## src/rtl/sdram_port_arbiter_if.sv

```systemverilog
// Signal bundle between the arbiter, its two requesters and the SDRAM
// controller command port. The arbiter uses the slave view; the
// surrounding environment drives through the master view.
interface sdram_port_arbiter_if #(
    parameter int ADDR_W = 24,
    parameter int DATA_W = 16
);
    // VGA line fetcher side
    logic              vga_req;
    logic              vga_urgent;
    logic [ADDR_W-1:0] vga_addr;
    logic              vga_gnt;
    logic              vga_rvalid;
    logic [DATA_W-1:0] vga_rdata;
    logic              vga_done;
    // Host bridge side
    logic              host_req;
    logic              host_wr;
    logic [ADDR_W-1:0] host_addr;
    logic [DATA_W-1:0] host_wdata;
    logic              host_ack;
    logic [DATA_W-1:0] host_rdata;
    // SDRAM controller command port
    logic              mem_cmd_valid;
    logic              mem_cmd_ready;
    logic              mem_cmd_wr;
    logic [ADDR_W-1:0] mem_cmd_addr;
    logic [DATA_W-1:0] mem_cmd_wdata;
    logic              mem_rvalid;
    logic [DATA_W-1:0] mem_rdata;
    // Status
    logic              busy;

    modport slave (
        input  vga_req, vga_urgent, vga_addr,
        input  host_req, host_wr, host_addr, host_wdata,
        input  mem_cmd_ready, mem_rvalid, mem_rdata,
        output vga_gnt, vga_rvalid, vga_rdata, vga_done,
        output host_ack, host_rdata,
        output mem_cmd_valid, mem_cmd_wr, mem_cmd_addr, mem_cmd_wdata,
        output busy
    );

    modport master (
        output vga_req, vga_urgent, vga_addr,
        output host_req, host_wr, host_addr, host_wdata,
        output mem_cmd_ready, mem_rvalid, mem_rdata,
        input  vga_gnt, vga_rvalid, vga_rdata, vga_done,
        input  host_ack, host_rdata,
        input  mem_cmd_valid, mem_cmd_wr, mem_cmd_addr, mem_cmd_wdata,
        input  busy
    );
endinterface

```

## src/rtl/sdram_port_arbiter.sv

```systemverilog
// Shares one SDRAM controller command port between the VGA line fetcher
// (BURST_LEN-word read bursts) and the host bridge (single-word accesses).
// An urgent VGA request always wins; otherwise simultaneous requests
// alternate so that neither side starves. All outputs are registered.
module sdram_port_arbiter #(
    parameter int ADDR_W    = 24,
    parameter int DATA_W    = 16,
    parameter int BURST_LEN = 8
) (
    input  logic                sys_clk,
    input  logic                sys_rst,
    sdram_port_arbiter_if.slave arb
);
    localparam logic [7:0] LAST_IDX = 8'(BURST_LEN - 1);

    typedef enum logic [2:0] {
        ST_IDLE      = 3'd0,
        ST_VGA_CMD   = 3'd1,
        ST_VGA_WAIT  = 3'd2,
        ST_HOST_CMD  = 3'd3,
        ST_HOST_WAIT = 3'd4
    } state_t;

    state_t            state_r;
    logic              last_host_r;
    logic [7:0]        cmd_cnt_r;
    logic [7:0]        ret_cnt_r;
    logic              vga_gnt_r;
    logic              vga_rvalid_r;
    logic [DATA_W-1:0] vga_rdata_r;
    logic              vga_done_r;
    logic              host_ack_r;
    logic [DATA_W-1:0] host_rdata_r;
    logic              mem_cmd_valid_r;
    logic              mem_cmd_wr_r;
    logic [ADDR_W-1:0] mem_cmd_addr_r;
    logic [DATA_W-1:0] mem_cmd_wdata_r;
    logic              busy_r;

    logic              cmd_fire_s;
    logic              vga_pick_s;
    logic              vga_ret_s;

    // Command handshake, arbitration winner and VGA read-return qualification.
    always_comb begin
        cmd_fire_s = mem_cmd_valid_r && arb.mem_cmd_ready;
        // VGA wins when urgent, when alone, or when the host was served last.
        vga_pick_s = arb.vga_req && (arb.vga_urgent || !arb.host_req || last_host_r);
        // Returns outside a VGA burst are stale (e.g. left over from a reset) and dropped.
        vga_ret_s  = arb.mem_rvalid && ((state_r == ST_VGA_CMD) || (state_r == ST_VGA_WAIT));
    end

    // Arbitration FSM with all outputs registered; pulse outputs default low every cycle.
    always_ff @(posedge sys_clk) begin
        if (sys_rst) begin
            state_r         <= ST_IDLE;
            last_host_r     <= 1'b1;
            cmd_cnt_r       <= 8'd0;
            ret_cnt_r       <= 8'd0;
            vga_gnt_r       <= 1'b0;
            vga_rvalid_r    <= 1'b0;
            vga_rdata_r     <= {DATA_W{1'b0}};
            vga_done_r      <= 1'b0;
            host_ack_r      <= 1'b0;
            host_rdata_r    <= {DATA_W{1'b0}};
            mem_cmd_valid_r <= 1'b0;
            mem_cmd_wr_r    <= 1'b0;
            mem_cmd_addr_r  <= {ADDR_W{1'b0}};
            mem_cmd_wdata_r <= {DATA_W{1'b0}};
            busy_r          <= 1'b0;
        end else begin
            vga_gnt_r    <= 1'b0;
            vga_rvalid_r <= 1'b0;
            vga_done_r   <= 1'b0;
            host_ack_r   <= 1'b0;

            case (state_r)
                ST_IDLE: begin
                    if (vga_pick_s) begin
                        state_r         <= ST_VGA_CMD;
                        vga_gnt_r       <= 1'b1;
                        mem_cmd_valid_r <= 1'b1;
                        mem_cmd_wr_r    <= 1'b0;
                        mem_cmd_addr_r  <= arb.vga_addr;
                        cmd_cnt_r       <= 8'd0;
                        ret_cnt_r       <= 8'd0;
                        last_host_r     <= 1'b0;
                        busy_r          <= 1'b1;
                    end else if (arb.host_req) begin
                        state_r         <= ST_HOST_CMD;
                        mem_cmd_valid_r <= 1'b1;
                        mem_cmd_wr_r    <= arb.host_wr;
                        mem_cmd_addr_r  <= arb.host_addr;
                        mem_cmd_wdata_r <= arb.host_wdata;
                        last_host_r     <= 1'b1;
                        busy_r          <= 1'b1;
                    end else begin
                        state_r <= ST_IDLE;
                    end
                end

                ST_VGA_CMD: begin
                    if (cmd_fire_s) begin
                        cmd_cnt_r <= cmd_cnt_r + 8'd1;
                        if (cmd_cnt_r == LAST_IDX) begin
                            mem_cmd_valid_r <= 1'b0;
                            state_r         <= ST_VGA_WAIT;
                        end else begin
                            // Burst address wraps naturally at 2^ADDR_W.
                            mem_cmd_addr_r <= mem_cmd_addr_r + ADDR_W'(1);
                        end
                    end else begin
                        state_r <= ST_VGA_CMD;
                    end
                end

                ST_VGA_WAIT: begin
                    state_r <= ST_VGA_WAIT;
                end

                ST_HOST_CMD: begin
                    if (cmd_fire_s) begin
                        mem_cmd_valid_r <= 1'b0;
                        if (mem_cmd_wr_r) begin
                            host_ack_r <= 1'b1;
                            busy_r     <= 1'b0;
                            state_r    <= ST_IDLE;
                        end else begin
                            state_r <= ST_HOST_WAIT;
                        end
                    end else begin
                        state_r <= ST_HOST_CMD;
                    end
                end

                ST_HOST_WAIT: begin
                    if (arb.mem_rvalid) begin
                        host_rdata_r <= arb.mem_rdata;
                        host_ack_r   <= 1'b1;
                        busy_r       <= 1'b0;
                        state_r      <= ST_IDLE;
                    end else begin
                        state_r <= ST_HOST_WAIT;
                    end
                end

                default: begin
                    state_r         <= ST_IDLE;
                    mem_cmd_valid_r <= 1'b0;
                    busy_r          <= 1'b0;
                end
            endcase

            // Burst read returns are forwarded one cycle later; the last one ends the burst.
            if (vga_ret_s) begin
                vga_rvalid_r <= 1'b1;
                vga_rdata_r  <= arb.mem_rdata;
                ret_cnt_r    <= ret_cnt_r + 8'd1;
                if (ret_cnt_r == LAST_IDX) begin
                    vga_done_r <= 1'b1;
                    busy_r     <= 1'b0;
                    state_r    <= ST_IDLE;
                end else begin
                    vga_done_r <= 1'b0;
                end
            end else begin
                vga_rvalid_r <= 1'b0;
            end
        end
    end

    assign arb.vga_gnt       = vga_gnt_r;
    assign arb.vga_rvalid    = vga_rvalid_r;
    assign arb.vga_rdata     = vga_rdata_r;
    assign arb.vga_done      = vga_done_r;
    assign arb.host_ack      = host_ack_r;
    assign arb.host_rdata    = host_rdata_r;
    assign arb.mem_cmd_valid = mem_cmd_valid_r;
    assign arb.mem_cmd_wr    = mem_cmd_wr_r;
    assign arb.mem_cmd_addr  = mem_cmd_addr_r;
    assign arb.mem_cmd_wdata = mem_cmd_wdata_r;
    assign arb.busy          = busy_r;
endmodule

```

## src/flat_wrapper.sv

```systemverilog
// flat-port wrapper written by rule: the top's interface ports become plain ports
module sdram_port_arbiter_flat 
#(
    parameter int ADDR_W    = 24,
    parameter int DATA_W    = 16,
    parameter int BURST_LEN = 8
)
  (sys_clk, sys_rst, arb_vga_req, arb_vga_urgent, arb_vga_addr, arb_host_req, arb_host_wr, arb_host_addr, arb_host_wdata, arb_mem_cmd_ready, arb_mem_rvalid, arb_mem_rdata, arb_vga_gnt, arb_vga_rvalid, arb_vga_rdata, arb_vga_done, arb_host_ack, arb_host_rdata, arb_mem_cmd_valid, arb_mem_cmd_wr, arb_mem_cmd_addr, arb_mem_cmd_wdata, arb_busy);
  sdram_port_arbiter_if #(.ADDR_W(ADDR_W), .DATA_W(DATA_W)) arb_i ();
  input  logic sys_clk;
  input  logic sys_rst;
  input wire logic [$bits(arb_i.vga_req)-1:0] arb_vga_req;
  input wire logic [$bits(arb_i.vga_urgent)-1:0] arb_vga_urgent;
  input wire logic [$bits(arb_i.vga_addr)-1:0] arb_vga_addr;
  input wire logic [$bits(arb_i.host_req)-1:0] arb_host_req;
  input wire logic [$bits(arb_i.host_wr)-1:0] arb_host_wr;
  input wire logic [$bits(arb_i.host_addr)-1:0] arb_host_addr;
  input wire logic [$bits(arb_i.host_wdata)-1:0] arb_host_wdata;
  input wire logic [$bits(arb_i.mem_cmd_ready)-1:0] arb_mem_cmd_ready;
  input wire logic [$bits(arb_i.mem_rvalid)-1:0] arb_mem_rvalid;
  input wire logic [$bits(arb_i.mem_rdata)-1:0] arb_mem_rdata;
  output wire logic [$bits(arb_i.vga_gnt)-1:0] arb_vga_gnt;
  output wire logic [$bits(arb_i.vga_rvalid)-1:0] arb_vga_rvalid;
  output wire logic [$bits(arb_i.vga_rdata)-1:0] arb_vga_rdata;
  output wire logic [$bits(arb_i.vga_done)-1:0] arb_vga_done;
  output wire logic [$bits(arb_i.host_ack)-1:0] arb_host_ack;
  output wire logic [$bits(arb_i.host_rdata)-1:0] arb_host_rdata;
  output wire logic [$bits(arb_i.mem_cmd_valid)-1:0] arb_mem_cmd_valid;
  output wire logic [$bits(arb_i.mem_cmd_wr)-1:0] arb_mem_cmd_wr;
  output wire logic [$bits(arb_i.mem_cmd_addr)-1:0] arb_mem_cmd_addr;
  output wire logic [$bits(arb_i.mem_cmd_wdata)-1:0] arb_mem_cmd_wdata;
  output wire logic [$bits(arb_i.busy)-1:0] arb_busy;
  assign arb_i.vga_req = arb_vga_req;
  assign arb_i.vga_urgent = arb_vga_urgent;
  assign arb_i.vga_addr = arb_vga_addr;
  assign arb_i.host_req = arb_host_req;
  assign arb_i.host_wr = arb_host_wr;
  assign arb_i.host_addr = arb_host_addr;
  assign arb_i.host_wdata = arb_host_wdata;
  assign arb_i.mem_cmd_ready = arb_mem_cmd_ready;
  assign arb_i.mem_rvalid = arb_mem_rvalid;
  assign arb_i.mem_rdata = arb_mem_rdata;
  assign arb_vga_gnt = arb_i.vga_gnt;
  assign arb_vga_rvalid = arb_i.vga_rvalid;
  assign arb_vga_rdata = arb_i.vga_rdata;
  assign arb_vga_done = arb_i.vga_done;
  assign arb_host_ack = arb_i.host_ack;
  assign arb_host_rdata = arb_i.host_rdata;
  assign arb_mem_cmd_valid = arb_i.mem_cmd_valid;
  assign arb_mem_cmd_wr = arb_i.mem_cmd_wr;
  assign arb_mem_cmd_addr = arb_i.mem_cmd_addr;
  assign arb_mem_cmd_wdata = arb_i.mem_cmd_wdata;
  assign arb_busy = arb_i.busy;
  sdram_port_arbiter #(.ADDR_W(ADDR_W), .DATA_W(DATA_W), .BURST_LEN(BURST_LEN)) u_core (.sys_clk(sys_clk), .sys_rst(sys_rst), .arb(arb_i));
endmodule
```

## config.mk

```make
export PLATFORM = ihp-sg13g2
export DESIGN_NAME = sdram_port_arbiter_flat
export DESIGN_NICKNAME = d
export VERILOG_FILES = /design/src/rtl/sdram_port_arbiter_if.sv /design/src/rtl/sdram_port_arbiter.sv /design/src/flat_wrapper.sv
export SDC_FILE = /design/constraint.sdc
export NUM_CORES = 1
export LEC_CHECK = 0
export ABC_AREA = 1
export BUFFER_PORTS_ARGS = -buffer_cell sg13g2_buf_2
export CAP_MARGIN = 10
export CORE_MARGIN = 22
export CORE_UTILIZATION = 35
export DETAILED_ROUTE_END_ITERATION = 12
export PLACE_DENSITY_LB_ADDON = 0.2
export RECOVER_POWER = 50
export SLEW_MARGIN = 40
export SYNTH_ARGS = -nofsm -noshare
export SYNTH_HDL_FRONTEND = slang
export SYNTH_SLANG_ARGS = --single-unit
```

## constraint.sdc

```tcl
create_clock -name sys_clk -period 4.3 [get_ports sys_clk]
set_clock_uncertainty 0.05 [all_clocks]
set_input_delay 0.645 -clock sys_clk [delete_from_list [all_inputs] [get_ports sys_clk]]
set_output_delay 0.645 -clock sys_clk [all_outputs]
set_load 0.02 [all_outputs]
```

==> results.md, run 1 <==
* Outcome: complete, but fails checks
* Violated checks: fanout limit
* Final setup fails at 0
* Starting density of the core at 36.0%
* Reg2reg path depth at 11
* Hold endpoint: u_core.cmd_cnt_r[2]
* Fin crit period at roughly 2.0 ns
* GP Congestion at around 0.57
* Cts hold-fix bufs at 0
* Die area at 0.0427 mm²
* Netlist cell types at 29
* Worst setup path category: flip-flop to flip-flop
* Clk slew on worst S/H paths at 0.03 ns
* Syn Inst Count at between 600 and 700
* Largest net degree at the start of global routing at 17
* Number of remaining DRC errors at 0
* Fin. max-slew vios at 0
* Largest stage delay on the critical path at 0.26 ns
* Final cell count without fillers at 941
* CTS tree: built
* RR Endpoint: u_core.arb.mem_cmd_addr[23]
* Tightest Pin Transition at 0.316 ns
* Hold depth at 2
* Vias per Instance at 5.11
* WL per Instance at between 20 and 25 µm
* Yosys warns at 1
* Hold Slack at between 0.2 and 0.25 ns
* CP Launch Type: flip-flop
* Slowest cell on the critical path: nand4_1
* Via count at roughly 4800
* Sequential area share after synthesis at 52.4%
* CP Buf/Inv Count at 1
* Number of global-route vias before repair at roughly 4900
* Most common cell on crit path: nor3_2
* Inserted Clock Buffers at 17
* VDD IR-drop max at 3.62 mV
* Top delay family on crit path: simple AND/OR/NAND/NOR gates
* Core area at 0.0258 mm²
* Critical Path RT at 4.43 ns
* Setup bufs post-CTS at 0
* Rel. slew slack at between 80% and 90%
* Worst reg2reg path startpoint: u_core.arb.mem_cmd_addr[1]
* Skew-Pair Late Insertion Delay at 0.30 ns
* Inserted Diodes at 0
* Inst Count DP at 911
* Reg-to-reg setup timing slack at about 2.3 ns
* Buffers on Ports at between 150 and 200
* Period utilization at 46.6%
* Post-CTS sizing at 0
* Area taken by multi-input logic gates at roughly 0.0036 mm²
* Post-Syn Area per Cell at approximately 15 µm²
* RSZ-0062 raised after global routing: no
* Syn-to-layout area delta at 31.8%
* First-pass GRT wire length at 32900 µm
* Layout cell share with drive strength beyond 1 at 11.7%
* NumNets Final at 1018
* Post-Syn Area at 0.00926 mm²
* Die width at 207 µm
* Fmax at 499 MHz
* Most common cell after layout, fill and taps aside: buf_1
* Max-cap violations at 0
* Detail Route Antenna Nets at 0
* Setup tns final at 0 ns
* CP arrival at about 2.1 ns
* FF+latch area at approximately 0.0048 mm²
* IO Count at 167
* Die Ht at 207 µm
* Fin. Hold Viols at 0
* Max Fanout on Critical Path at 7
* Leading cell types in the layout, fill and taps excluded: 129 x buf_1, 112 x inv_1, 110 x a21oi_1, 101 x o21ai_1
* Total GRT Usage at 6.87%
* Fill count at 1626
* Pwr Density at ~210 mW/mm²
* Max-fanout violation count at 1
* Antenna violations before repair at 0
* Drt first pass iters at 4
* CTS Root Cell: buf_8
* Total wire length at 21600 µm
* DR iter-0 viols at 224
* Taps Inserted at 0
* Overflow after GRT at 0
* Hold Startpoint: u_core.cmd_cnt_r[2]
* Min-Delay Path Class: flip-flop to flip-flop
* Clock Tree Buf Depth at 2
* Final HPWL DP at 17800 µm
* Placement row count at 42
* Pleak at a little under 900 nW
* Number of clock sinks at 99
* Yosys reg bits at 99
* H-tree depth at 4
* Crit end category: flip-flop
* CP Cell Sequence: nand2_2 -> nor3_2 -> nand4_1 -> nor3_2 -> nand4_1 -> nor3_2 -> buf_1 -> nand3_1 -> nand2b_1 -> nand3_1 -> a21oi_2
[synthesized netlist by cell type, drive strengths merged]
| master | instances | area share, % |
|---|---|---|
| a21o | 1 | 0.14 |
| a21oi | 112 | 11 |
| a221oi | 7 | 1.1 |
| a22oi | 6 | 0.70 |
| and2 | 1 | 0.098 |
| and3 | 2 | 0.27 |
| buf | 37 | 3.2 |
| dfrbpq | 99 | 52 |
| inv | 100 | 5.9 |
| mux2 | 2 | 0.39 |
| nand2 | 44 | 3.5 |
| nand2b | 19 | 1.9 |
| nand3 | 21 | 2.1 |
| nand3b | 1 | 0.14 |
| nand4 | 4 | 0.47 |
| nor2 | 56 | 4.4 |
| nor2b | 3 | 0.29 |
| nor3 | 16 | 1.8 |
| nor4 | 1 | 0.12 |
| o21ai | 101 | 9.9 |
| tiehi | 1 | 0.078 |
| xor2 | 1 | 0.16 |
[per-layer routing]
metal	GRT usage, %	up-vias	wire length (µm)
Metal1	-	2686	-
Metal2	16.3	2064	11100
Metal3	11.5	63	10000
Metal4	0.240	0	460
Metal5	0	-	0
[registers in the layout, summed over array words and instances, names as in the netlist]
signal,count
u_core.arb.vga_rdata,16
u_core.arb.mem_cmd_addr,24
u_core.arb.host_ack,1
u_core.arb.vga_done,1
u_core.arb.mem_cmd_wr,1
u_core.ret_cnt_r,8
u_core.last_host_r,1
u_core.arb.mem_cmd_wdata,16
u_core.cmd_cnt_r,8
u_core.arb.mem_cmd_valid,1
u_core.arb.vga_rvalid,1
u_core.state_r,3
u_core.arb.busy,1
u_core.arb.vga_gnt,1
u_core.arb.host_rdata,16
[worst max-delay path by stage]
stage                                     from                           end  slack [ns]  cells past startpoint
finish              u_core.arb.mem_cmd_addr[1]   u_core.arb.mem_cmd_addr[23]        2.30                     11
global route                 u_core.state_r[2]       u_core.arb.vga_rdata[8]        2.07                     10
CTS                             arb_vga_urgent  u_core.arb.mem_cmd_wdata[14]        2.30                     12
detailed placement              arb_vga_urgent  u_core.arb.mem_cmd_wdata[14]        1.97                     12
global placement                arb_vga_urgent  u_core.arb.mem_cmd_wdata[10]        2.01                     12
floorplan                       arb_vga_urgent   u_core.arb.mem_cmd_addr[12]        2.67                     10
[cell type report]
cell class | instances | area share, %
clock inverter | 13 | 0.579
timing repair buffer | 215 | 14.1
clock buffer | 17 | 6.14
tie | 99 | 5.88
multi-input combinational | 398 | 29.2
sequential | 99 | 39.7
inverter | 100 | 4.47
[kinds of logic after synthesis]
| group | Yosys count | share of synthesized area, % |
|---|---|---|
| compound gates | 227 | 22.9 |
| xor+xnor | 1 | 0.157 |
| buf+inv | 137 | 9.13 |
| flops | 99 | 52.4 |
| mux | 2 | 0.392 |
| other cells | 1 | 0.0783 |
| simple gates | 168 | 15.0 |
[metrics by stage]
step                cell area, µm²  utilization [%]  worst slack [ns]  power [mW]
global route                 12200             47.4              2.07        2.72
detailed placement           11500             44.8              1.97        1.80
CTS                          12400             48.0              2.30        2.66
global placement             11500             44.8              2.01        1.80
floorplan                     9980                -              2.67        1.64
finish                       12200             47.4              2.30        2.61
[power by group]
| group | internal [mW] | switching, mW |
|---|---|---|
| Combinational | 0.123 | 0.242 |
| Sequential | 1.36 | 0.0408 |
| Clock | 0.566 | 0.282 |
| Total | 2.05 | 0.565 |
[worst register-to-register path, stage by stage, from the launching register on]
cell      delay, ns
dfrbpq_1       0.21
nand2_2        0.08
nor3_2         0.13
nand4_1        0.23
nor3_2         0.15
nand4_1        0.26
nor3_2         0.18
buf_1          0.20
nand3_1        0.14
nand2b_1       0.07
nand3_1        0.10
a21oi_2        0.08
(Power assumes the default switching activity.)
==> run 2: changes to the inputs <==
- clock period: 4.3 -> 1.85 ns (I/O delays scaled with it)
==> results.md, run 2 (same netlist as run 1, synthesis figures left out) <==
* VDD IR-drop max at 6.31 mV
* Placement row count at 42
* Inserted Clock Buffers at 17
* Layout cell share with drive strength beyond 1 at 12.6%
* Fin crit period at 1.68 ns
* Hold Startpoint: sys_rst
* CTS Root Cell: buf_8
* Clk slew on worst S/H paths at 0.03 ns
* Internal at 4.77 mW
* Fmax at 597 MHz
* Leading cell types in the layout, fill and taps excluded: 130 x buf_1, 112 x inv_1, 110 x a21oi_1, 101 x o21ai_1
* Fin. max-slew vios at 0
* Worst setup path endpoint: u_core.arb.mem_cmd_addr[23]
* Largest stage delay on the critical path at 0.23 ns
* Net Sw Power at 1.33 mW
* Die area at 0.0427 mm²
* Dpl ws at 0.120 ns
* Clock Power Share at 32.5%
* Die width at slightly above 200 µm
* Critical Path RT at 1.98 ns
* Pwr Density at between 400 and 500 mW/mm²
* IO Count at 167
* CP Cell Sequence: nand2_2 -> nor3_2 -> nand4_1 -> nor3_2 -> nand4_1 -> nor3_2 -> buf_8 -> nand3_1 -> nand2b_1 -> nand3_1 -> a21oi_2
* Metal2 wire length at between 10000 and 15000 µm
* CP Depth at 11
* NumNets Final at around 1000
* H-tree depth at 4
* Final cell count without fillers at ~950
* Most common cell on crit path: nor3_2
* Total wire length at 21700 µm
* Overflow after GRT at 0
* Max-cap violations at 0
* Number of global-route vias before repair at 5085
* CTS tree: built
* Switching Share at 21.8%
* Top delay family on crit path: simple AND/OR/NAND/NOR gates
* GP Congestion at 0.563
* Crit end category: flip-flop
* Crit path from: u_core.arb.mem_cmd_addr[1]
* CP arrival at 1.80 ns
* Max Fanout on Critical Path at 8
* RR Endpoint: u_core.arb.mem_cmd_addr[23]
* Starting density of the core at 36.0%
* Period utilization at 90.6%
* Metal4 wire len at approximately 220 µm
* Buffers on Ports at approximately 170
* Final worst setup slack at 0.174 ns
* Final setup fails at 0
* CP Buf/Inv Count at 1
* Violated checks: fanout limit
* Skew-Pair Late Insertion Delay at 0.30 ns
* Slowest cell on the critical path: nand4_1
* Worst reg2reg path startpoint: u_core.arb.mem_cmd_addr[1]
* Die Ht at 207 µm
* First-pass GRT wire length at approximately 33000 µm
* DR iter-0 viols at roughly 180
* Largest net degree at the start of global routing at 17
* Reg2reg path depth at 11
* Placement Cell Area at 0.0117 mm²
* Max reg flops at 24
* Via count at 4787
* Taps Inserted at 0
* Rel. slew slack at slightly below 90%
* Fin. Hold Viols at 0
* Tightest Pin Transition at 0.328 ns
* Final HPWL DP at 17800 µm
* Post-CTS sizing at 0
* Pleak at ~880 nW
* RSZ-0062 raised after global routing: no
* Inserted Diodes at 0
* WL per Instance at 22.8 µm
* Hold depth at 2
* Comb power frac at between 10% and 20%
* Antenna violations before repair at 0
* Reg-to-reg setup timing slack at 0.17 ns
* Drt first pass iters at 6
* Number of clock sinks at 99
* Detail Route Antenna Nets at 0
* Inst Count DP at 921
* Outcome: complete, but fails checks
* Number of remaining DRC errors at 0
* Setup tns final at 0 ns
* Syn-to-layout area delta at 33.4%
* Total GRT Usage at 6.91%
* Worst setup path category: flip-flop to flip-flop
* Cts hold-fix bufs at 0
* Core area at 0.0258 mm²
* DR WL Metal3 at just over 10000 µm
* Seq pwr share at 53.2%
* Vias per Instance at 5.03
* Post-Layout Inst Area at about 0.012 mm²
* Min-Delay Path Class: primary input to flip-flop
* Clock Tree Buf Depth at 2
* Most common cell after layout, fill and taps aside: buf_1
* Max-fanout violation count at 1
* CP Launch Type: flip-flop
==> run 2: worst min-delay path by stage <==
stage,to
2_1_floorplan,u_core.ret_cnt_r[7]
3_3_place_gp,u_core.cmd_cnt_r[2]
3_5_place_dp,u_core.cmd_cnt_r[2]
4_1_cts,u_core.arb.mem_cmd_valid
5_1_grt,u_core.arb.mem_cmd_valid
6_report,u_core.arb.mem_cmd_valid
==> run 2: layout make-up <==
class                   count  area [µm²]
repair buffers            226        1860
clock inverters            13        70.8
inverters                 100         546
flip-flops and latches     99        4850
clock buffers              17         749
tie cells                  99         719
fillers                  1653       13400
multi-input cells         398        3560
==> run 2: power groups by stage <==
stage	combinational (mW)	sequential (mW)	clock, mW
6_report	0.876	3.25	1.98
5_1_grt	0.990	3.27	2.11
4_1_cts	0.926	3.25	2.03
3_5_place_dp	0.921	3.28	0
3_3_place_gp	0.919	3.28	0
2_1_floorplan	0.444	3.36	0
==> run 2: layer usage <==
layer   track usage, %  up-vias  part of all wire, %
Metal1               -     2708                    -
Metal2            16.3     2045                   51
Metal3            11.8       34                   48
Metal4               0        0                  1.0
Metal5               0        -                    0
==> run 2: what timing repair did <==
action	4_1_cts	5_1_grt
setup buffers	0	1
hold endpoints to repair	0	0
setup endpoints to repair	0	8
==> run 2: stage by stage <==
| stage | utilization [%] | hold slack (ns) | power, mW |
|---|---|---|---|
| floorplan | - | 0.209 | 3.80 |
| global placement | 45.3 | 0.229 | 4.20 |
| detailed placement | 45.3 | 0.229 | 4.20 |
| CTS | 48.5 | 0.0339 | 6.20 |
| global route | 48.0 | 0.0323 | 6.36 |
| finish | 48.0 | 0.0510 | 6.11 |
==> run 3: changes to the inputs <==
- REMOVE_ABC_BUFFERS: default -> 1
==> results.md, run 3 (same netlist as run 1, synthesis figures left out) <==
* Number of remaining DRC errors at 0
* DR iter-0 viols at 188
* Pwr Density at 492 mW/mm²
* Largest stage delay on the critical path at 0.21 ns
* Fin. Hold Viols at 0
* Worst setup path category: flip-flop to flip-flop
* Total wire length at 22000 µm
* Die width at 207 µm
* CTS tree: built
* Inserted Clock Buffers at 17
* Largest net degree at the start of global routing at 17
* Min-Delay Path Class: primary input to flip-flop
* WL per Instance at 22.7 µm
* Via count at ~5000
* H-tree depth at 4
* VDD IR-drop max at 6.27 mV
* Placement row count at 42
* Max-fanout violation count at 1
* Top delay family on crit path: simple AND/OR/NAND/NOR gates
* Final setup fails at 0
* NumNets Final at 1044
* Taps Inserted at 0
* Vias per Instance at 5.13
* Clk slew on worst S/H paths at about 0.030 ns
* Most common cell after layout, fill and taps aside: buf_1
* First-pass GRT wire length at 33700 µm
* Outcome: complete, but fails checks
* CP Launch Type: flip-flop
* Final design utilization at 48.4%
* Number of clock sinks at 99
* Starting density of the core at between 30% and 40%
* Drt first pass iters at 4
* Buffers on Ports at around 170
* Clock Tree Buf Depth at 2
* Skew-Pair Late Insertion Delay at 0.30 ns
* Comb power frac at 14.5%
* Tightest Pin Transition at about 0.3 ns
* Final HPWL DP at between 15000 and 20000 µm
* Period utilization at roughly 94%
* Fin crit period at 1.73 ns
* Pleak at 873 nW
* IO Count at 167
* Max-cap violations at 0
* Inst Count DP at about 930
* Placement Cell Area at 0.0118 mm²
* Total GRT Usage at 7.00%
* Clock Power Share at between 30% and 40%
* Final cell count without fillers at 967
* Inserted Diodes at 0
* CP Cell Sequence: nand2_2 -> nor3_2 -> nand4_1 -> buf_4 -> nor3_2 -> nand4_1 -> nor3_2 -> buf_1 -> nand3_1 -> nand2b_1 -> nand3_1 -> a21oi_2
* CP Buf/Inv Count at 2
* Fmax at 577 MHz
* Seq pwr share at between 50% and 60%
* GP Congestion at roughly 0.58
* Layout cell share with drive strength beyond 1 at 12.7%
* Syn-to-layout area delta at 34.5%
* Most common cell on crit path: nor3_2
* Slowest cell on the critical path: dfrbpq_1
* Die area at approximately 0.043 mm²
* Rel. slew slack at 88.4%
* Leading cell types in the layout, fill and taps excluded: 142 x buf_1, 112 x inv_1, 110 x a21oi_1, 101 x o21ai_1
* Critical Path RT at 1.98 ns
* Internal at 4.79 mW
* Max Fanout on Critical Path at 3
* Hold Slack at 0.0869 ns
* Switching Share at between 20% and 30%
* Net Sw Power at about 1.3 mW
* Fin. max-slew vios at 0
* Number of global-route vias before repair at around 5200
* Violated checks: fanout limit
* CP arrival at 1.87 ns
* Detail Route Antenna Nets at 0
* Core area at 0.0258 mm²
* Total Power at 6.13 mW
* Max reg flops at 24
* Crit end category: flip-flop
* Antenna violations before repair at 0
* Post-Layout Inst Area at 0.0125 mm²
* Die Ht at around 210 µm
* CTS Root Cell: buf_8
* Overflow after GRT at 0
==> run 3: changes by cell type in the layout (fill, tap and decap cells not counted), sizes merged <==
cell  before  now
buf      243  258
==> run 3: cell type report <==
cell class,count,area (µm²)
fillers,1633,13300
multi-input cells,398,3560
tie cells,99,719
repair buffers,241,1970
flip-flops and latches,99,4850
clock inverters,13,70.8
inverters,100,546
clock buffers,17,749
==> run 3: layer usage <==
layer / wire (µm) / vias up / GRT usage (%)
Metal5: 0 / - / 0
Metal2: 10800 / 2169 / 16.0
Metal1: - / 2737 / -
Metal4: 324 / 0 / 0
Metal3: 10900 / 54 / 12.3
==> run 3: what timing repair did <==
item,in CTS,in global routing
setup endpoints to repair,0,8
hold buffers,0,0
endpoints found under the hold margin,0,0
gates resized for setup,0,0
setup buffers,0,4
==> run 3: power groups by stage <==
stage | Clock, mW | Sequential [mW] | Combinational, mW
2_1_floorplan | 0 | 3.36 | 0.419
3_3_place_gp | 0 | 3.28 | 0.930
3_5_place_dp | 0 | 3.28 | 0.935
4_1_cts | 2.04 | 3.25 | 0.938
5_1_grt | 2.11 | 3.27 | 1.00
6_report | 1.99 | 3.25 | 0.891
==> run 3: per-stage QoR <==
step	setup WS, ns	setup TNS, ns
after floorplan	-1.06	-51.09
after global placement	0.134	0
after detailed placement	0.0549	0
after CTS	0.0443	0
after global routing	-0.0357	-0.0984
final	0.116	0
==> run 3: worst paths after layout <==
kind,start,to,slack [ns],depth (start not counted)
worst max-delay path,u_core.arb.mem_cmd_addr[1],u_core.arb.mem_cmd_addr[23],0.12,12
worst min-delay path,arb_host_wdata[0],u_core.arb.mem_cmd_wdata[0],0.09,3
worst max register to register,u_core.arb.mem_cmd_addr[1],u_core.arb.mem_cmd_addr[23],0.12,12
worst min register to register,u_core.cmd_cnt_r[2],u_core.cmd_cnt_r[2],0.23,2
==> run 3: tightest hold or removal path, delay by kind of cell <==
family / cells / cell delay [ns]
compound gates: 1 / 0.04
buf+inv: 2 / 0.09
